This run uses the ASAP7 PDK with modified .lib files. The gates' delay, capacitance and power values were changed, so the results differ from those of the original ASAP7. The other PDK files (.lef, .gds, wire RC) are unchanged.

[src/rtl/cpu_types_pkg.sv]
// cpu_types_pkg: shared CPU types for hazard detection and the scoreboard.
package cpu_types_pkg;
  typedef logic [4:0] regbits_t;
  typedef enum logic [1:0] {RUN, MEMWAIT, REDIRECT} hazard_state_t;
  typedef struct packed {
    logic     valid;
    regbits_t dest;
    logic     is_load;
  } sb_entry_t;
  // Register 0 is hardwired, so it never creates a dependency.
  function automatic logic sb_hit(input regbits_t src, input logic used, input sb_entry_t e);
    return used && src != '0 && e.valid && e.dest == src;
  endfunction
endpackage

[src/rtl/hazard_sb_pipe.sv]
// hazard_sb_pipe: in-flight destination shift register, entry 0 = EX.
module hazard_sb_pipe
  import cpu_types_pkg::*;
#(
  parameter int DEPTH = 3
) (
  input  logic      CLK,
  input  logic      nRST,
  input  logic      shift,
  input  logic      clear,
  input  sb_entry_t in_entry,
  output sb_entry_t entries [DEPTH]
);
  sb_entry_t entries_q [DEPTH];
  always_ff @(posedge CLK or negedge nRST) begin
    if (!nRST) begin
      for (int i = 0; i < DEPTH; i++) entries_q[i] <= '0;
    end else if (clear) begin
      for (int i = 0; i < DEPTH; i++) entries_q[i] <= '0;
    end else if (shift) begin
      entries_q[0] <= in_entry;
      for (int i = 1; i < DEPTH; i++) entries_q[i] <= entries_q[i-1];
    end
  end
  assign entries = entries_q;
endmodule

[src/rtl/hazard_scoreboard.sv]
// hazard_scoreboard: RAW/branch hazard detection, memory-wait freeze and redirect flush control.
module hazard_scoreboard
  import cpu_types_pkg::*;
#(
  parameter int DEPTH  = 3,
  parameter bit FWD_EN = 1'b1,
  parameter int CNT_W  = 32
) (
  input  logic             CLK,
  input  logic             nRST,
  input  logic             dec_valid,
  input  regbits_t         dec_rs,
  input  regbits_t         dec_rt,
  input  logic             dec_uses_rs,
  input  logic             dec_uses_rt,
  input  logic             dec_is_branch,
  input  logic             dec_wen,
  input  regbits_t         dec_dest,
  input  logic             dec_is_load,
  input  logic             ex_branch_taken,
  input  logic             dmem_req,
  input  logic             dmem_ready,
  output logic             pc_en,
  output logic             fd_en,
  output logic             fd_flush,
  output logic             dx_flush,
  output logic             xm_en,
  output logic             mw_en,
  output logic [CNT_W-1:0] stall_cnt
);
  // WB writes in the first half of the cycle, so only stages before it matter without forwarding.
  localparam logic [DEPTH-1:0] PRE_WB = {1'b0, {(DEPTH-1){1'b1}}};
  hazard_state_t    state_q;
  sb_entry_t        ent [DEPTH];
  sb_entry_t        in_e;
  logic [DEPTH-1:0] m;
  logic             fwd_raw, raw_stall, freeze, redirect, stall;
  logic [CNT_W-1:0] stall_cnt_q;
  always_comb begin
    for (int i = 0; i < DEPTH; i++)
      m[i] = sb_hit(dec_rs, dec_uses_rs, ent[i]) | sb_hit(dec_rt, dec_uses_rt, ent[i]);
  end
  // Branches resolve in decode, so they need results one stage earlier than ALU ops.
  assign fwd_raw   = (m[0] & ent[0].is_load) | (dec_is_branch & (m[0] | (m[1] & ent[1].is_load)));
  assign raw_stall = dec_valid & (FWD_EN ? fwd_raw : |(m & PRE_WB));
  assign freeze    = (state_q == MEMWAIT) ? ~dmem_ready : (state_q == RUN) & dmem_req & ~dmem_ready;
  assign redirect  = ~freeze & (state_q != REDIRECT) & ex_branch_taken;
  assign stall     = ~freeze & ~redirect & raw_stall;
  assign pc_en     = ~freeze & ~stall;
  assign fd_en     = ~freeze & ~stall;
  assign fd_flush  = redirect;
  assign dx_flush  = redirect | stall;
  assign xm_en     = ~freeze;
  assign mw_en     = ~freeze;
  assign stall_cnt = stall_cnt_q;
  assign in_e      = '{valid: dec_valid & dec_wen & ~dx_flush, dest: dec_dest, is_load: dec_is_load};
  hazard_sb_pipe #(.DEPTH(DEPTH)) u_pipe (
    .CLK      (CLK),
    .nRST     (nRST),
    .shift    (~freeze),
    .clear    (state_q == REDIRECT),
    .in_entry (in_e),
    .entries  (ent)
  );
  always_ff @(posedge CLK or negedge nRST) begin
    if (!nRST) begin
      state_q     <= RUN;
      stall_cnt_q <= '0;
    end else begin
      state_q <= freeze ? MEMWAIT : redirect ? REDIRECT : RUN;
      if (!fd_en && !(&stall_cnt_q)) stall_cnt_q <= stall_cnt_q + CNT_W'(1);
    end
  end
endmodule

[config.mk]
export PLATFORM = asap7
export DESIGN_NAME = hazard_scoreboard
export DESIGN_NICKNAME = d
export VERILOG_FILES = /design/src/rtl/cpu_types_pkg.sv /design/src/rtl/hazard_sb_pipe.sv /design/src/rtl/hazard_scoreboard.sv
export SDC_FILE = /design/constraint.sdc
export NUM_CORES = 1
export LEC_CHECK = 0
export BC_NLDM_LIB_FILES = /design/modified/asap7sc7p5t_AO_RVT_FF_nldm_211120.lib /design/modified/asap7sc7p5t_INVBUF_RVT_FF_nldm_220122.lib /design/modified/asap7sc7p5t_OA_RVT_FF_nldm_211120.lib /design/modified/asap7sc7p5t_SIMPLE_RVT_FF_nldm_211120.lib /design/modified/asap7sc7p5t_SEQ_RVT_FF_nldm_220123.lib
export BUFFER_PORTS_ARGS = -buffer_cell BUFx2_ASAP7_75t_R
export CAP_MARGIN = 20
export CORE_MARGIN = 1.2
export CORE_UTILIZATION = 50
export CORNER = BC
export CTS_CLUSTER_SIZE = 12
export DETAILED_ROUTE_END_ITERATION = 7
export MAX_ROUTING_LAYER = M5
export PLACE_DENSITY_LB_ADDON = 0.08
export SLEW_MARGIN = 5
export SYNTH_ARGS = -nofsm -noshare
export SYNTH_HDL_FRONTEND = slang
export SYNTH_SLANG_ARGS = --single-unit
[constraint.sdc]
# times in ps, capacitances in fF
create_clock -name CLK -period 380 [get_ports CLK]
set_clock_uncertainty 5 [all_clocks]
set_input_delay 38 -clock CLK [delete_from_list [all_inputs] [get_ports CLK]]
set_output_delay 38 -clock CLK [all_outputs]
set_load 5 [all_outputs]
[asap7_excerpts/config.mk]
# Some lines of asap7/config.mk
# A value set with ?= is a default, which the design's own settings replace.
export DONT_USE_CELLS          = *x1p*_ASAP7* *xp*_ASAP7*
export DONT_USE_CELLS          += SDF* ICG*
export IO_PLACER_H             ?= M4
export IO_PLACER_V             ?= M5
export MIN_ROUTING_LAYER       ?= M2
export MIN_CLK_ROUTING_LAYER   ?= M4
export MAX_ROUTING_LAYER       ?= M7
[asap7_excerpts/tech.lef]
# Some lines of asap7/lef/asap7_tech_1x_201209.lef
LAYER M2
  TYPE ROUTING ;
  DIRECTION HORIZONTAL ;
  WIDTH 0.018 ;
  PITCH 0.045 0.036 ;
END M2
LAYER M3
  TYPE ROUTING ;
  DIRECTION VERTICAL ;
  PITCH 0.036 ;
  WIDTH 0.018 ;
END M3
LAYER M4
  TYPE ROUTING ;
  DIRECTION HORIZONTAL ;
  PITCH 0.048 ;
  WIDTH 0.024 ;
END M4
LAYER M5
  TYPE ROUTING ;
  DIRECTION VERTICAL ;
  PITCH 0.048 ;
  WIDTH 0.024 ;
END M5
LAYER M6
  TYPE ROUTING ;
  DIRECTION HORIZONTAL ;
  PITCH 0.064 ;
  WIDTH 0.032 ;
END M6
LAYER M7
  TYPE ROUTING ;
  DIRECTION VERTICAL ;
  PITCH 0.064 ;
  WIDTH 0.032 ;
  TYPE ROUTING ;
  DIRECTION VERTICAL ;
END M7
# Some lines of asap7/lef/asap7sc7p5t_28_R_1x_220121a.lef
SITE asap7sc7p5t
  CLASS CORE ;
  SIZE 0.054 BY 0.270 ;
END asap7sc7p5t
[asap7_excerpts/setRC.tcl]
# Some lines of asap7/setRC.tcl
# kohm/um and fF/um, for estimates until the routed wires are extracted.
set_layer_rc -layer M2 -resistance 4.62311E-02 -capacitance 1.84542E-01
set_layer_rc -layer M3 -resistance 3.63251E-02 -capacitance 1.53955E-01
set_layer_rc -layer M4 -resistance 2.03083E-02 -capacitance 1.89434E-01
set_layer_rc -layer M5 -resistance 1.93005E-02 -capacitance 1.71593E-01
set_layer_rc -layer M6 -resistance 1.18619E-02 -capacitance 1.76146E-01
set_layer_rc -layer M7 -resistance 1.25311E-02 -capacitance 1.47030E-01
set_wire_rc -signal -resistance 3.23151E-02 -capacitance 1.73323E-01
set_wire_rc -clock -resistance 5.13971E-02 -capacitance 1.44549E-01
[asap7_excerpts/modified/cells.lib]
/* Modified .lib (not the original ASAP7 values) */
/* Excerpt of the modified library that the flow read. Cells: for some kinds of gate, the type with
   the most instances after synthesis of run 1. It also covers part of the worst setup path after
   layout of run 1. Some of that path's arcs have their delay table, with only the index points near
   the path's slews and loads. Of an arc's conditions, only those that set its delay on the path are
   kept. The other tables are samples, cut to their first index points. Units and nominal
   conditions, the same in each file, are given once. Everything else is left out. */
/* /design/modified/asap7sc7p5t_AO_RVT_FF_nldm_211120.lib (modified) */
library (asap7sc7p5t_AO_RVT_FF_nldm_211120) {
  delay_model : table_lookup;
  capacitive_load_unit (1,ff);
  leakage_power_unit : "1pW";
  time_unit : "1ps";
  voltage_unit : "1V";
  nom_voltage : 0.77;
  lu_table_template (delay_template_7x7_x1) {
    variable_1 : input_net_transition;
    variable_2 : total_output_net_capacitance;
  }
  cell (AO21x2_ASAP7_75t_R) {
    area : 0.10206;
    pin (Y) {
      direction : output;
      function : "(A1 * A2) + (B)";
      timing () {
        related_pin : "B";
        timing_sense : positive_unate;
        timing_type : combinational;
        when : "(!A1 * A2)";
        cell_fall (delay_template_7x7_x1) {
          index_1 ("20, 40");
          index_2 ("1.44, 2.88");
          values ( \
            "23.2793, 25.9522", \
            "27.3634, 30.1401" \
          );
        }
      }
    }
    pin (A1) {
      direction : input;
      capacitance : 0.59485;
    }
    pin (A2) {
      direction : input;
      capacitance : 0.610136;
    }
    pin (B) {
      direction : input;
      capacitance : 0.610379;
    }
  }
  cell (AO32x1_ASAP7_75t_R) {
    area : 0.11664;
    leakage_power () {
      value : 68.0814;
    }
    pin (Y) {
      direction : output;
      function : "(A1 * A2 * A3) + (B1 * B2)";
    }
    pin (A1) {
      direction : input;
      capacitance : 0.533696;
    }
    pin (A2) {
      direction : input;
      capacitance : 0.450948;
    }
    pin (A3) {
      direction : input;
      capacitance : 0.49675;
    }
    pin (B1) {
      direction : input;
      capacitance : 0.466473;
    }
    pin (B2) {
      direction : input;
      capacitance : 0.425365;
    }
  }
}
/* /design/modified/asap7sc7p5t_INVBUF_RVT_FF_nldm_220122.lib (modified) */
library (asap7sc7p5t_INVBUF_RVT_FF_nldm_211120) {
  lu_table_template (delay_template_7x7_x1) {
    variable_1 : input_net_transition;
    variable_2 : total_output_net_capacitance;
  }
  power_lut_template (power_template_7x7_x1) {
    variable_1 : input_transition_time;
    variable_2 : total_output_net_capacitance;
  }
  cell (BUFx2_ASAP7_75t_R) {
    area : 0.0729;
    leakage_power () {
      value : 63.4944;
    }
    pin (Y) {
      direction : output;
      function : "A";
      timing () {
        related_pin : "A";
        timing_sense : positive_unate;
        timing_type : combinational;
        cell_rise (delay_template_7x7_x1) {
          index_1 ("5, 10");
          index_2 ("1.44, 2.88");
          values ( \
            "13.603, 16.0545", \
            "15.2375, 17.6828" \
          );
        }
      }
    }
    pin (A) {
      direction : input;
      capacitance : 0.721303;
    }
  }
  cell (INVx1_ASAP7_75t_R) {
    area : 0.04374;
    leakage_power () {
      value : 26.4191;
    }
    pin (Y) {
      direction : output;
      function : "!A";
      timing () {
        related_pin : "A";
        timing_sense : negative_unate;
        timing_type : combinational;
        cell_rise (delay_template_7x7_x1) {
          index_1 ("5, 10");
          index_2 ("0.72, 1.44, 2.88");
          values ( \
            "8.95762, 12.3636, 19.0332", \
            "11.5067, 15.264, 21.9035" \
          );
        }
      }
      internal_power () {
        related_pin : "A";
        rise_power (power_template_7x7_x1) {
          index_1 ("5, 10, 20");
          index_2 ("0.72, 1.44, 2.88");
          values ( \
            "0.17797, 0.183293, 0.18766", \
            "0.171355, 0.174558, 0.1778", \
            "0.173665, 0.174917, 0.175961" \
          );
        }
      }
    }
    pin (A) {
      direction : input;
      capacitance : 0.793111;
    }
  }
}
/* /design/modified/asap7sc7p5t_OA_RVT_FF_nldm_211120.lib (modified) */
library (asap7sc7p5t_OA_RVT_FF_nldm_211120) {
  lu_table_template (delay_template_7x7_x1) {
    variable_1 : input_net_transition;
    variable_2 : total_output_net_capacitance;
  }
  cell (OA21x2_ASAP7_75t_R) {
    area : 0.10206;
    leakage_power () {
      value : 68.6679;
    }
    pin (Y) {
      direction : output;
      function : "(A1 * B) + (A2 * B)";
      timing () {
        related_pin : "A1";
        timing_sense : positive_unate;
        timing_type : combinational;
        cell_rise (delay_template_7x7_x1) {
          index_1 ("5, 10");
          index_2 ("1.44, 2.88");
          values ( \
            "17.2003, 19.9833", \
            "18.8075, 21.5912" \
          );
        }
      }
    }
    pin (A1) {
      direction : input;
      capacitance : 0.587439;
    }
    pin (A2) {
      direction : input;
      capacitance : 0.616065;
    }
    pin (B) {
      direction : input;
      capacitance : 0.604505;
    }
  }
}
/* /design/modified/asap7sc7p5t_SIMPLE_RVT_FF_nldm_211120.lib (modified) */
library (asap7sc7p5t_SIMPLE_RVT_FF_nldm_250407) {
  lu_table_template (delay_template_7x7) {
    variable_1 : input_net_transition;
    variable_2 : total_output_net_capacitance;
  }
  power_lut_template (power_template_7x7) {
    variable_1 : input_transition_time;
    variable_2 : total_output_net_capacitance;
  }
  cell (AND3x1_ASAP7_75t_R) {
    area : 0.08748;
    cell_leakage_power : 49.6514;
    leakage_power () {
      value : 49.6514;
    }
    pin (Y) {
      direction : output;
      function : "(A * B * C)";
      timing () {
        related_pin : "A";
        timing_sense : positive_unate;
        timing_type : combinational;
        cell_rise (delay_template_7x7) {
          index_1 ("5, 10");
          index_2 ("0.72, 1.44, 2.88");
          values ( \
            "20.6844, 24.0461, 29.7865", \
            "22.3334, 25.6764, 31.4079" \
          );
        }
      }
    }
    pin (A) {
      direction : input;
      capacitance : 0.659855;
    }
    pin (B) {
      direction : input;
      capacitance : 0.618571;
    }
    pin (C) {
      direction : input;
      capacitance : 0.651871;
    }
  }
  cell (NAND3x1_ASAP7_75t_R) {
    area : 0.16038;
    cell_leakage_power : 62.2229;
    leakage_power () {
      value : 62.2229;
    }
    pin (Y) {
      direction : output;
      function : "(!A) + (!B) + (!C)";
      timing () {
        related_pin : "A";
        timing_sense : negative_unate;
        timing_type : combinational;
        cell_rise (delay_template_7x7) {
          index_1 ("5, 10");
          index_2 ("0.72, 1.44, 2.88");
          values ( \
            "7.55739, 9.84394, 14.1684", \
            "9.25273, 11.4844, 15.8122" \
          );
        }
      }
    }
    pin (A) {
      direction : input;
      capacitance : 1.59116;
    }
    pin (B) {
      direction : input;
      capacitance : 1.5478;
    }
    pin (C) {
      direction : input;
      capacitance : 1.49342;
    }
  }
  cell (NOR2x1_ASAP7_75t_R) {
    area : 0.08748;
    cell_leakage_power : 37.157;
    leakage_power () {
      value : 37.157;
    }
    pin (Y) {
      direction : output;
      function : "(!A * !B)";
      timing () {
        related_pin : "A";
        timing_sense : negative_unate;
        timing_type : combinational;
        cell_rise (delay_template_7x7) {
          index_1 ("5, 10");
          index_2 ("0.72, 1.44");
          values ( \
            "10.0907, 12.9001", \
            "11.9032, 14.8023" \
          );
        }
      }
    }
    pin (A) {
      direction : input;
      capacitance : 1.05676;
    }
    pin (B) {
      direction : input;
      capacitance : 1.07106;
    }
  }
  cell (OR3x1_ASAP7_75t_R) {
    area : 0.08748;
    pin (Y) {
      direction : output;
      function : "(A) + (B) + (C)";
      timing () {
        related_pin : "B";
        timing_sense : positive_unate;
        timing_type : combinational;
        cell_fall (delay_template_7x7) {
          index_1 ("10, 20, 40, 80");
          index_2 ("1.44, 2.88");
          values ( \
            "36.5322, 43.3371", \
            "40.0488, 46.8683", \
            "45.8037, 52.8466", \
            "54.7456, 61.9384" \
          );
        }
      }
    }
    pin (A) {
      direction : input;
      capacitance : 0.549104;
    }
    pin (B) {
      direction : input;
      capacitance : 0.515077;
    }
    pin (C) {
      direction : input;
      capacitance : 0.542865;
    }
  }
  cell (OR4x1_ASAP7_75t_R) {
    area : 0.10206;
    cell_leakage_power : 29.3647;
    leakage_power () {
      value : 29.3647;
    }
    pin (Y) {
      direction : output;
      function : "(A) + (B) + (C) + (D)";
    }
    pin (A) {
      direction : input;
      capacitance : 0.551821;
    }
    pin (B) {
      direction : input;
      capacitance : 0.515462;
    }
    pin (C) {
      direction : input;
      capacitance : 0.514361;
    }
    pin (D) {
      direction : input;
      capacitance : 0.529572;
    }
  }
  cell (OR5x1_ASAP7_75t_R) {
    area : 0.11664;
    pin (Y) {
      direction : output;
      function : "(A) + (B) + (C) + (D) + (E)";
      timing () {
        related_pin : "B";
        timing_sense : positive_unate;
        timing_type : combinational;
        cell_fall (delay_template_7x7) {
          index_1 ("20, 40");
          index_2 ("1.44, 2.88, 5.76");
          values ( \
            "54.1098, 62.3334, 75.9504", \
            "60.6642, 68.9547, 82.6123" \
          );
        }
      }
    }
    pin (A) {
      direction : input;
      capacitance : 0.476566;
    }
    pin (B) {
      direction : input;
      capacitance : 0.438882;
    }
    pin (C) {
      direction : input;
      capacitance : 0.437198;
    }
    pin (D) {
      direction : input;
      capacitance : 0.437539;
    }
    pin (E) {
      direction : input;
      capacitance : 0.471785;
    }
  }
  cell (TIEHIx1_ASAP7_75t_R) {
    area : 0.04374;
    cell_leakage_power : 0.588095;
    leakage_power () {
      value : 0.588095;
    }
    pin (H) {
      direction : output;
      function : "1";
    }
  }
  cell (XNOR2x1_ASAP7_75t_R) {
    area : 0.17496;
    pin (Y) {
      direction : output;
      function : "(A * B) + (!A * !B)";
      timing () {
        related_pin : "B";
        timing_sense : non_unate;
        timing_type : combinational;
        cell_rise (delay_template_7x7) {
          index_1 ("20, 40, 80");
          index_2 ("0.72, 1.44");
          values ( \
            "13.6275, 16.5541", \
            "17.0912, 20.5968", \
            "22.1841, 26.5403" \
          );
        }
      }
    }
    pin (A) {
      direction : input;
      capacitance : 2.00065;
    }
    pin (B) {
      direction : input;
      capacitance : 2.0221;
    }
  }
  cell (XNOR2x2_ASAP7_75t_R) {
    area : 0.16038;
    cell_leakage_power : 66.377;
    leakage_power () {
      value : 66.377;
    }
    pin (Y) {
      direction : output;
      function : "(A * B) + (!A * !B)";
      internal_power () {
        related_pin : "B";
        rise_power (power_template_7x7) {
          index_1 ("5, 10");
          index_2 ("1.44, 2.88");
          values ( \
            "1.23001, 1.24942", \
            "1.21826, 1.23651" \
          );
        }
      }
    }
    pin (A) {
      direction : input;
      capacitance : 1.28787;
    }
    pin (B) {
      direction : input;
      capacitance : 1.20706;
    }
  }
}
/* /design/modified/asap7sc7p5t_SEQ_RVT_FF_nldm_220123.lib (modified) */
library (asap7sc7p5t_SEQ_RVT_FF_nldm_220123) {
  lu_table_template (delay_template_7x7) {
    variable_1 : input_net_transition;
    variable_2 : total_output_net_capacitance;
  }
  power_lut_template (passive_power_template_7x1) {
    variable_1 : input_transition_time;
  }
  cell (DFFASRHQNx1_ASAP7_75t_R) {
    area : 0.37908;
    leakage_power () {
      value : 129.656;
    }
    pin (QN) {
      direction : output;
      function : "IQN";
      timing () {
        related_pin : "CLK";
        timing_sense : non_unate;
        timing_type : rising_edge;
        cell_fall (delay_template_7x7) {
          index_1 ("20, 40, 80");
          index_2 ("1.44, 2.88, 5.76");
          values ( \
            "42.9829, 49.0551, 58.3008", \
            "46.9639, 53.0272, 62.2804", \
            "52.2517, 58.3186, 67.5675" \
          );
        }
      }
    }
    pin (CLK) {
      direction : input;
      capacitance : 0.422648;
      internal_power () {
        when : "(!D * !RESETN * !SETN * !QN)";
        rise_power (passive_power_template_7x1) {
          index_1 ("5, 10, 20");
          values ( \
            "0.45492, 0.448338, 0.441962" \
          );
        }
      }
    }
    pin (D) {
      direction : input;
      capacitance : 0.52368;
    }
    pin (RESETN) {
      direction : input;
      capacitance : 0.674444;
    }
    pin (SETN) {
      direction : input;
      capacitance : 0.978146;
    }
    ff (IQN,IQNN) {
      clear : "!SETN";
      clocked_on : "CLK";
      next_state : "!D";
      preset : "!RESETN";
    }
  }
}
# results with the modified .lib
**Use of the excerpt's cells after synthesis of run 1**

Instances and area:

| cell | count | total area (sq um) |
|---|---|---|
| INVx1 | 50 | 2.187 |
| DFFASRHQNx1 | 48 | 18.196 |
| XNOR2x2 | 23 | 3.689 |
| NOR2x1 | 12 | 1.050 |
| AND3x1 | 10 | 0.875 |
| AO32x1 | 9 | 1.050 |
| OA21x2 | 9 | 0.919 |
| OR4x1 | 9 | 0.919 |
| BUFx2 | 9 | 0.656 |
| OR3x1 | 6 | 0.525 |
| OR5x1 | 4 | 0.467 |
| XNOR2x1 | 1 | 0.175 |
| NAND3x1 | 1 | 0.160 |
| AO21x2 | 1 | 0.102 |
| TIEHIx1 | 1 | 0.044 |
| types not in the excerpt (15) | 62 | 8.019 |
| all cells | 255 | 39.031 |

**Worst setup path after layout of run 1, arc by arc**

Loads are pin plus wire capacitance. Wire resistance can move a delay away from a plain table lookup.

- Path kind: reg2reg
- Launch clock arrival: 43.2 ps

Arc by arc:

| cell | pins | transitions | wire delay to the input (ps) | slew at the input (ps) | output load (fF) | arc delay (ps) |
|---|---|---|---|---|---|---|
| DFFASRHQNx1 | CLK -> QN | rise -> fall | 0.0 | 30.2 | 2.86 | 50.9 |
| OR5x1 | C -> Y | fall -> fall | 0.2 | 26.0 | 1.66 | 59.8 |
| OR5x1 | B -> Y | fall -> fall | 0.1 | 26.8 | 1.62 | 57.3 |
| OR3x1 | B -> Y | fall -> fall | 0.1 | 26.6 | 2.66 | 47.7 |
| AO21x2 | B -> Y | fall -> fall | 0.2 | 30.0 | 1.58 | 25.5 |
| OR4x1 | D -> Y | fall -> fall | 0.1 | 9.9 | 1.72 | 48.0 |
| OR3x2 | C -> Y | fall -> fall | 0.2 | 24.9 | 2.80 | 48.7 |
| XNOR2x1 | B -> Y | fall -> rise | 0.2 | 22.5 | 0.56 | 13.4 |

- Arrival: 395.8 ps
- Required time: 405.5 ps
- Setup slack: 9.7 ps

# results with the modified .lib
==> summary.txt, run 1 <==
outcome - complete, no violations
R2R cell count - 7
Core Box Area - 75.6 um^2
Seq pwr share - 0.484
Power, Total - 668 uW
DIE AREA - 126 um^2
Non-Filler Instances - 448
Overall Global Routing Usage - 0.0992
internal power - 442 uW
Seq cells post-synth - 48
initial DRC count - 117
sequential share of the synthesized area - 0.466
mean post-synth cell area - 0.153 um^2
placed cell count - 430
max cap viols - 0
# DRC - 0
maximum vdd ir drop - 4.29 mV
number of H-tree levels - 2
dpl hpwl - 583 um
CTS max path bufs - 2
Final #Nets - 409
min cycle time layout - 370 ps
Post-synth ARST share - 1.00
Worst path slowest cell - OR5x1
worst r2r src - stall_cnt[4]
vias in the first global route - 2625
CTS tree - built
Antenna Violating Nets Remaining - 0
Final Setup Violations - 0
IO Port Bufs - 63
CTS root buffer - BUFx2
grt total ovfl - 0
Place WS - 7.73 ps
Worst-path clk slew - 30 ps
Worst EP required - 405 ps
DIE WIDTH - 11.2 um
Slew Limit Fails - 0
Distinct cells, synth - 30
Max Freq - 2700 MHz
DRT Wirelength - 750 um
CP arrival - 396 ps
vias per cell - 6.25
CP cell instances - OR5x1, OR5x1, OR3x1, AO21x2, OR4x1, OR3x2, XNOR2x1
switch share - 0.338
antenna cells - 0
routability cong. - 0.573
Ys Warns - 1
share of cells above drive strength 1 - 0.406
Crit. End Element - register
post-synthesis cell area - 39.0 um^2
Initial Util - 0.516
Post-synth top flop - DFFASRHQNx1
Vias - 2800
Final Hold Vio Count - 0
Initial DRT Pass Iterations - 2
first-pass GRT wire length - 1.25 mm
Leakage - 0.0169 uW
Final Cycle Share - 0.975
CP Max Fanout - 3
Worst Tran Pin Value - 164 ps
reg2reg end - stall_cnt[22]
Cells after Synth - 255
worst setup slack after layout - 9.68 ps
Placed Area - 47.8 um^2
combinational fraction of design power - 0.372
Area Growth Syn to Fin - 26.6%
critical path's most frequent cell - OR5x1
Worst Hold Class - input port to async pin
critical path class - register to register
CP startpoint kind - register
total CTS buffers - 5
largest net degree at the start of global routing - 49
R2R setup slack - 10 ps
Slew headroom - 0.486
Top-Level Pins - 64
row cnt - 32
worst skew pair latency - 44 ps
CTS sink cnt - 48
Sw Pwr - 226 uW
Fin Hold WS - 5.76 ps
WL per Instance - 1.67 um
Die Y - 11.2 um
share of total power in the clock network - 0.144
CP peak stage delay - 60 ps
Final Instance Area - 49.4 um^2
pwr/cell area - 13500 nW/um^2
## cell usage in the layout (no fill, tap or decap), types with 7 or more instances in the layout
cell type	Yosys	layout
BUFx2	9	74
INVx1	50	49
DFFASRHQNx1	48	48
TIEHIx1	1	48
XNOR2x2	23	23
XOR2x2	20	20
BUFx3	0	13
NOR2x1	12	12
AND3x1	10	10
OA21x2	9	9
OR4x1	9	9
AO32x1	9	9
OAI22x1	7	7
## per-stage QoR
step,setup TNS (ps),util
after global placement,0,0.632
after global routing,-0.810,0.654
after floorplan,0,-
after CTS,0,0.651
after detailed placement,0,0.632
final,0,0.654
## power by group through the flow
stage	Sequential [uW]	Clock, uW	Combinational, uW
after floorplan	327	0	183
after global placement	330	0	242
after detailed placement	330	0	243
after CTS	323	98.0	246
after global routing	326	102	259
final	323	96.2	248
## critical path, delay by kind of cell (launching register included)
family / cells / cell delay (ps)
and+or+nand+nor: 5 / 262
DFF: 1 / 51
AOI/OAI and AO/OA: 1 / 26
xor gates and xnor gates: 1 / 13
## Yosys cell counts, types with 2 or more instances
master,n,area share
AND3x1,10,0.022
INVx1,50,0.056
AND5x1,6,0.018
XNOR2x2,23,0.095
OR4x1,9,0.024
AND2x2,5,0.011
AO32x1,9,0.027
DFFASRHQNx1,48,0.47
NOR2x1,12,0.027
OAI22x1,7,0.026
OR3x2,2,0.0052
XOR2x2,20,0.082
AO22x1,2,0.0067
AND4x1,6,0.016
BUFx2,9,0.017
OA21x2,9,0.024
OR3x1,6,0.013
AO21x1,4,0.0090
AOI21x1,3,0.0090
NOR3x1,2,0.0082
OR5x1,4,0.012
## logic make-up (layout without fill, tap and decap cells)
logic type,count (synthesis),count (layout),share of synthesized area
flops,48,48,0.466
other cells,1,48,0.00112
buf+inv,59,141,0.0728
compound gates,38,38,0.114
xor+xnor,44,44,0.181
simple gates,65,65,0.165
## area by class of cell
cell class / instances / area [um^2]
Clock buffer: 7 / 0.714
Clock inverter: 1 / 0.0729
Fill cell: 430 / 26.2
Inverter: 50 / 2.20
Multi-Input combinational cell: 147 / 18.0
Sequential cell: 48 / 18.2
Tap cell: 64 / 1.87
Tie cell: 48 / 2.10
Timing Repair Buffer: 83 / 6.28
## timing repair
action,CTS,global route
setup buffers,2,2
pin swaps,0,2
resized for setup,1,2
setup endpoints to repair,2,7
hold endpoints to repair,6,0
gates cloned,0,0
hold buffers,6,0
## how the worst max path moves through the flow
stage	from	endpoint	slack [ps]
2_1_floorplan	stall_cnt[5]	stall_cnt[22]	2
3_3_place_gp	stall_cnt[6]	stall_cnt[21]	13
4_1_cts	stall_cnt[6]	stall_cnt[22]	4
3_5_place_dp	stall_cnt[6]	stall_cnt[6]	8
5_1_grt	stall_cnt[6]	stall_cnt[22]	-0.8
6_report	stall_cnt[4]	stall_cnt[22]	10
## per-layer routing
layer,track usage,vias to the layer above,wire (um)
M1,-,1059,-
M2,0.178,1568,301
M3,0.153,138,368
M4,0.0196,35,51
M5,0.0213,0,29
M6,-,0,0
M7,-,-,0
## registers in the layout, summed over array words and instances (netlist names)
name            cells
stall_cnt          32
u_pipe.entries     14
state_q             2
(Power assumes the default switching activity.)
==> run 2, diff against run 1 <==
- clock period: 380 -> 350 ps (I/O delays scaled with it)
# results with the modified .lib
==> run 2 against run 1 <==
The run now ends with setup timing unresolved. Register-to-register slack got worse by 19 ps. Global-route usage rose by 0.30 points. Sequential power rose by 6.2%. Cell area rose by 4.2%. Critical path depth rose by 1. Worst setup slack got worse by 19 ps. Hold slack improved by 2.1 ps. Clock power rose by 9%. Die area did not move. Sequential share of layout area fell by 1.5 points. Combinational power rose by 19%.
==> summary.txt, run 2 (synthesis results as in run 1) <==
outcome - finished, violations left (was complete, no violations)
failing checks - setup timing
R2R setup slack - -9 ps (was 10 ps)
CP arrival - 385 ps (was 396 ps)
multi-input logic area - 18.5 um^2 (was 18.0 um^2)
DIE WIDTH - 11.2 um (unchanged)
CTS max path bufs - 2 (unchanged)
largest net degree at the start of global routing - 49 (unchanged)
antenna cells - 0 (unchanged)
combinational fraction of design power - 0.396 (was 0.372)
Worst EP required - 376 ps (was 405 ps)
CTS root buffer - BUFx2 (unchanged)
Area Growth Syn to Fin - 31.9% (was 26.6%)
Final Hold Vio Count - 0 (unchanged)
worst setup slack after layout - -8.91 ps (was 9.68 ps)
Vias - 2840 (was 2800)
DRT Wirelength - 782 um (was 750 um)
maximum vdd ir drop - 3.63 mV (was 4.29 mV)
CTS tree - built (unchanged)
Worst Hold Class - input port to async pin (unchanged)
worst skew pair latency - 46 ps (was 44 ps)
pwr/cell area - 14400 nW/um^2 (was 13500 nW/um^2)
Overall Global Routing Usage - 0.102 (was 0.0992)
IO Port Bufs - 63 (unchanged)
internal power - 491 uW (was 442 uW)
initial DRC count - 53 (was 117)
Crit. End Element - register (unchanged)
Placed Area - 49.0 um^2 (was 47.8 um^2)
Leakage - 0.0187 uW (was 0.0169 uW)
row cnt - 32 (unchanged)
first-pass GRT wire length - 1.28 mm (was 1.25 mm)
share of total power in the clock network - 0.142 (was 0.144)
M4 Wirelength - 60 um (was 51 um)
FF/Latch Area - 18.2 um^2 (unchanged)
vias in the first global route - 2800 (was 2625)
Core Box Area - 75.6 um^2 (unchanged)
total CTS buffers - 5 (unchanged)
vias per cell - 6.12 (was 6.25)
Layout fillers - 418 (was 430)
min cycle time layout - 359 ps (was 370 ps)
Seq pwr share - 0.462 (was 0.484)
Fin Hold WS - 7.86 ps (was 5.76 ps)
CP startpoint kind - register (unchanged)
CTS sink cnt - 48 (unchanged)
worst r2r src - stall_cnt[6] (was stall_cnt[4])
critical path class - register to register (unchanged)
WL per Instance - 1.69 um (was 1.67 um)
Slew Limit Fails - 0 (unchanged)
number of H-tree levels - 2 (unchanged)
setup TNS - -32.8 ps (was 0 ps)
switch share - 0.338 (about the same)
Initial Util - 0.516 (unchanged)
Slew headroom - 0.544 (was 0.486)
most common cell after layout, fill and taps aside - BUFx2 (unchanged)
Layout Utilization - 0.681 (was 0.654)
Worst-path clk slew - 31 ps (was 30 ps)
dpl hpwl - 601 um (was 583 um)
Final #Nets - 425 (was 409)
Top-Level Pins - 64 (unchanged)
WL M2 - 301 um (unchanged)
max cap viols - 0 (unchanged)
Final Setup Violations - 7 (was 0)
Die Y - 11.2 um (unchanged)
routability cong. - 0.607 (was 0.573)
WL M3 - 379 um (was 368 um)
# DRC - 0 (unchanged)
Antenna Violating Nets Remaining - 0 (unchanged)
Sw Pwr - 251 uW (was 226 uW)
RSZ-0062 raised after global routing - yes
share of cells above drive strength 1 - 0.440 (was 0.406)
Max Freq - 2790 MHz (was 2700 MHz)
CP Max Fanout - 4 (was 3)
Final Cycle Share - 1.03 (was 0.975)
Largest register FFs - 32 (unchanged)
DIE AREA - 126 um^2 (unchanged)
Worst Tran Pin Value - 146 ps (was 164 ps)
R2R cell count - 8 (was 7)
Initial DRT Pass Iterations - 3 (was 2)
grt total ovfl - 0 (unchanged)
commonest cells after routing, fill and taps aside - 72 x BUFx2, 49 x INVx1, 48 x DFFASRHQNx1, 48 x TIEHIx1, 30 x BUFx3 (was 74 x BUFx2, 49 x INVx1, 48 x DFFASRHQNx1, 48 x TIEHIx1, 23 x XNOR2x2)
reg2reg end - stall_cnt[28] (was stall_cnt[22])
Final Instance Area - 51.5 um^2 (was 49.4 um^2)
## run 2: layer usage
layer,up-vias,share of wire,GRT usage
M2,1560,0.38,0.176
M1,1090,-,-
M7,-,0,-
M3,150,0.48,0.160
M6,0,0,-
M4,40,0.077,0.0186
M5,0,0.052,0.0296
## run 2: area by class of cell
type                       instances  area share
multi-input combinational        147       0.359
sequential                        48       0.353
timing repair buffer              99       0.152
inverter                          50      0.0433
tie                               48      0.0408
tap                               64      0.0363
clock buffer                       7      0.0139
clock inverter                     1     0.00142
## run 2: power by group through the flow
stage,Clock (uW),Sequential (uW),Combinational (uW)
global route,112,346,306
detailed placement,0,351,286
finish,105,343,294
CTS,107,343,295
floorplan,0,355,201
global placement,0,352,285
## run 2: worst max-delay path by stage
stage                  from            end  slack (ps)  depth (start not counted)
2_1_floorplan  stall_cnt[2]  stall_cnt[22]         -16                          7
4_1_cts        stall_cnt[6]  stall_cnt[28]         -12                          8
5_1_grt        stall_cnt[6]  stall_cnt[28]         -19                          8
3_5_place_dp   stall_cnt[6]  stall_cnt[28]          -9                          8
6_report       stall_cnt[6]  stall_cnt[28]          -9                          8
3_3_place_gp   stall_cnt[6]  stall_cnt[28]          -6                          8
## run 2: worst max-delay path: stages, from the launching register on
cell and delay, ps:
DFFASRHQNx1 45, OR5x1 58, OR5x1 57, OR3x1 46, BUFx3 20, AOI21x1 16
NAND2x1 14, OR5x1 53, XNOR2x2 31
## run 2: timing repair
| action | 4_1_cts | 5_1_grt |
|---|---|---|
| hold endpoints to repair | 6 | 0 |
| pin swaps | 9 | 8 |
| resized for setup | 8 | 3 |
| hold buffers | 6 | 0 |
| setup buffers | 8 | 2 |
| setup endpoints to repair | 23 | 26 |
## run 2: per-stage QoR
stage / std cells / setup WS, ps / total power (uW)
2_1_floorplan: 302 / -16.1 / 556
3_3_place_gp: 441 / -6.19 / 636
3_5_place_dp: 441 / -8.94 / 638
4_1_cts: 462 / -12.5 / 744
5_1_grt: 464 / -19.1 / 764
6_report: 464 / -8.91 / 742
==> run 3, diff against run 2 <==
- TNS_END_PERCENT: unset -> 30
# results with the modified .lib
==> run 3 against run 2 <==
The run still ends with setup timing unresolved. Highest routed layer unchanged. Cell area shrank 1.7%. Worst setup slack lost 1.2 ps. Core utilization shrank 1.2 points. First-iteration DRC count grew 17%. Clock-buffer cell count is the same. Hold slack lost 2.8 ps. Sequential power is essentially flat. Non-clock buffer count shrank 1. Clock power shrank 20%. Critical path depth is the same.
==> summary.txt, run 3 (synthesis results as in run 1) <==
outcome - finished, violations left (unchanged)
failing checks - setup timing (unchanged)
critical path class - register to register (unchanged)
Layout fillers - 437 (was 418)
combinational fraction of design power - 0.412 (was 0.396)
FF/Latch Area - 18.2 um^2 (unchanged)
CP Depth - 8 (unchanged)
CP Max Fanout - 6 (was 4)
Top Family by Delay on Critical Path - simple AND/OR/NAND/NOR gates (unchanged)
min cycle time layout - 360 ps (was 359 ps)
commonest cells after routing, fill and taps aside - 74 x BUFx2, 49 x INVx1, 48 x DFFASRHQNx1, 48 x TIEHIx1, 30 x BUFx3 (was 72 x BUFx2, 49 x INVx1, 48 x DFFASRHQNx1, 48 x TIEHIx1, 30 x BUFx3)
row cnt - 32 (unchanged)
Antenna Violating Nets Remaining - 0 (unchanged)
CP peak stage delay - 60 ps (was 58 ps)
most common cell after layout, fill and taps aside - BUFx2 (unchanged)
DIE WIDTH - 11.2 um (unchanged)
Sw Pwr - 247 uW (was 251 uW)
IO Port Bufs - 63 (unchanged)
placed cell count - 441 (unchanged)
# DRC - 0 (unchanged)
Max Freq - 2780 MHz (was 2790 MHz)
setup TNS - -59.8 ps (was -32.8 ps)
Worst path slowest cell - OR5x1 (unchanged)
total CTS buffers - 5 (unchanged)
internal power - 477 uW (was 491 uW)
RSZ-0062 raised after global routing - yes (unchanged)
Worst-path clk slew - 29 ps (was 31 ps)
initial DRC count - 62 (was 53)
Initial DRT Pass Iterations - 3 (unchanged)
Core Box Area - 75.6 um^2 (unchanged)
Worst Hold Class - input port to async pin (unchanged)
Initial Util - 0.516 (unchanged)
grt total ovfl - 0 (unchanged)
Area Growth Syn to Fin - 29.6% (was 31.9%)
CP bufs+invs - 1 (unchanged)
Crit. End Element - register (unchanged)
CTS max path bufs - 2 (unchanged)
Vias - 2834 (was 2840)
Final Hold Vio Count - 0 (unchanged)
multi-input logic area - 18.1 um^2 (was 18.5 um^2)
CP startpoint - stall_cnt[6] (unchanged)
DIE AREA - 126 um^2 (unchanged)
CP cell instances - OR5x1, OR5x1, OR3x1, OR3x1, BUFx3, AND3x1, AND2x2, XNOR2x2 (was OR5x1, OR5x1, OR3x1, BUFx3, AOI21x1, NAND2x1, OR5x1, XNOR2x2)
CTS root buffer - BUFx2 (unchanged)
vias per cell - 6.13 (was 6.12)
Layout Utilization - 0.669 (was 0.681)
dpl hpwl - 595 um (was 601 um)
Seq pwr share - 0.473 (was 0.462)
maximum vdd ir drop - 3.24 mV (was 3.63 mV)
CP arrival - 386 ps (was 385 ps)
R2R cell count - 8 (unchanged)
first-pass GRT wire length - 1.23 mm (was 1.28 mm)
Die Y - 11.2 um (unchanged)
Worst EP required - 376 ps (about the same)
Slew Limit Fails - 0 (unchanged)
Top-Level Pins - 64 (unchanged)
routability cong. - 0.585 (was 0.607)
worst setup slack after layout - -10.1 ps (was -8.91 ps)
max cap viols - 0 (unchanged)
Final #Nets - 424 (was 425)
worst r2r src - stall_cnt[6] (unchanged)
share of total power in the clock network - 0.116 (was 0.142)
antenna cells - 0 (unchanged)
switch share - 0.341 (was 0.338)
Slew headroom - 0.520 (was 0.544)
Leakage - 0.0179 uW (was 0.0187 uW)
Non-Filler Instances - 462 (was 464)
largest net degree at the start of global routing - 49 (unchanged)
WL per Instance - 1.65 um (was 1.69 um)
CTS tree - built (unchanged)
DRT Wirelength - 761 um (was 782 um)
Largest register FFs - 32 (unchanged)
share of cells above drive strength 1 - 0.430 (was 0.440)
worst skew pair latency - 44 ps (was 46 ps)
vias in the first global route - 2768 (was 2800)
pwr/cell area - 14300 nW/um^2 (was 14400 nW/um^2)
Power, Total - 724 uW (was 742 uW)
number of H-tree levels - 2 (unchanged)
CP startpoint kind - register (unchanged)
Overall Global Routing Usage - 0.0979 (was 0.102)
Final Cycle Share - 1.03 (about the same)
CTS sink cnt - 48 (unchanged)
Worst Tran Pin Value - 153 ps (was 146 ps)
Final Setup Violations - 13 (was 7)
[run 3: changes by cell type in the layout (fill, tap and decap cells not counted)]
cell	delta
BUFx6f	-2
AND5x1	+1
AND5x2	-1
AND3x4	-2
AND3x1	+2
INVx2	+1
BUFx12	-1
INVx4	-1
BUFx2	+2
INVx3	-1
[run 3: worst paths after layout]
path,to,slack [ps]
worst max-delay path,stall_cnt[7],-10
worst min-delay path,stall_cnt[12],5
worst max register to register,stall_cnt[7],-10
worst min register to register,u_pipe.entries[13],30
max in group asynchronous,u_pipe.entries[8],295
min in group CLK,u_pipe.entries[19],11
[run 3: timing repair]
action / 4_1_cts / 5_1_grt
resized for setup: 3 / 0
pin swaps: 3 / 5
setup buffers: 6 / 2
endpoints found under the setup margin: 15 / 23
hold buffers: 6 / 0
hold endpoints to repair: 6 / 0
[run 3: worst reg2reg max path, stage by stage, from the launching register on]
cell and delay, ps:
DFFASRHQNx1 45, OR5x1 59, OR5x1 60, OR3x1 47, OR3x1 40, BUFx3 22
AND3x1 22, AND2x2 21, XNOR2x2 27
[run 3: cell type report]
cell class                 count  area share
timing repair buffer          98       0.150
sequential                    48       0.360
tie                           48      0.0415
clock buffer                   7      0.0110
inverter                      50      0.0435
tap                           64      0.0369
multi-input combinational    147       0.358
[run 3: through the flow]
stage	setup WS, ps	hold slack (ps)	cell area, um^2
after floorplan	-16.1	13.8	41.2
after global placement	-4.46	32.9	48.9
after detailed placement	-8.94	33.5	48.9
after CTS	-12.6	9.76	50.4
after global routing	-22.1	7.28	50.6
final	-10.1	5.09	50.6
[run 3: per-layer routing]
layer	vias to the layer above	global-route usage	routed length, um
M7	-	-	0
M6	0	-	0
M5	0	0.0289	44
M4	46	0.0193	66
M3	154	0.149	357
M2	1547	0.170	293
M1	1087	-	-
[run 3: power by group through the flow]
stage,logic [uW],registers [uW],clock network (uW)
finish,298,342,83.8
global route,310,345,91.4
CTS,296,342,85.7
detailed placement,287,351,0
global placement,285,350,0
floorplan,201,355,0
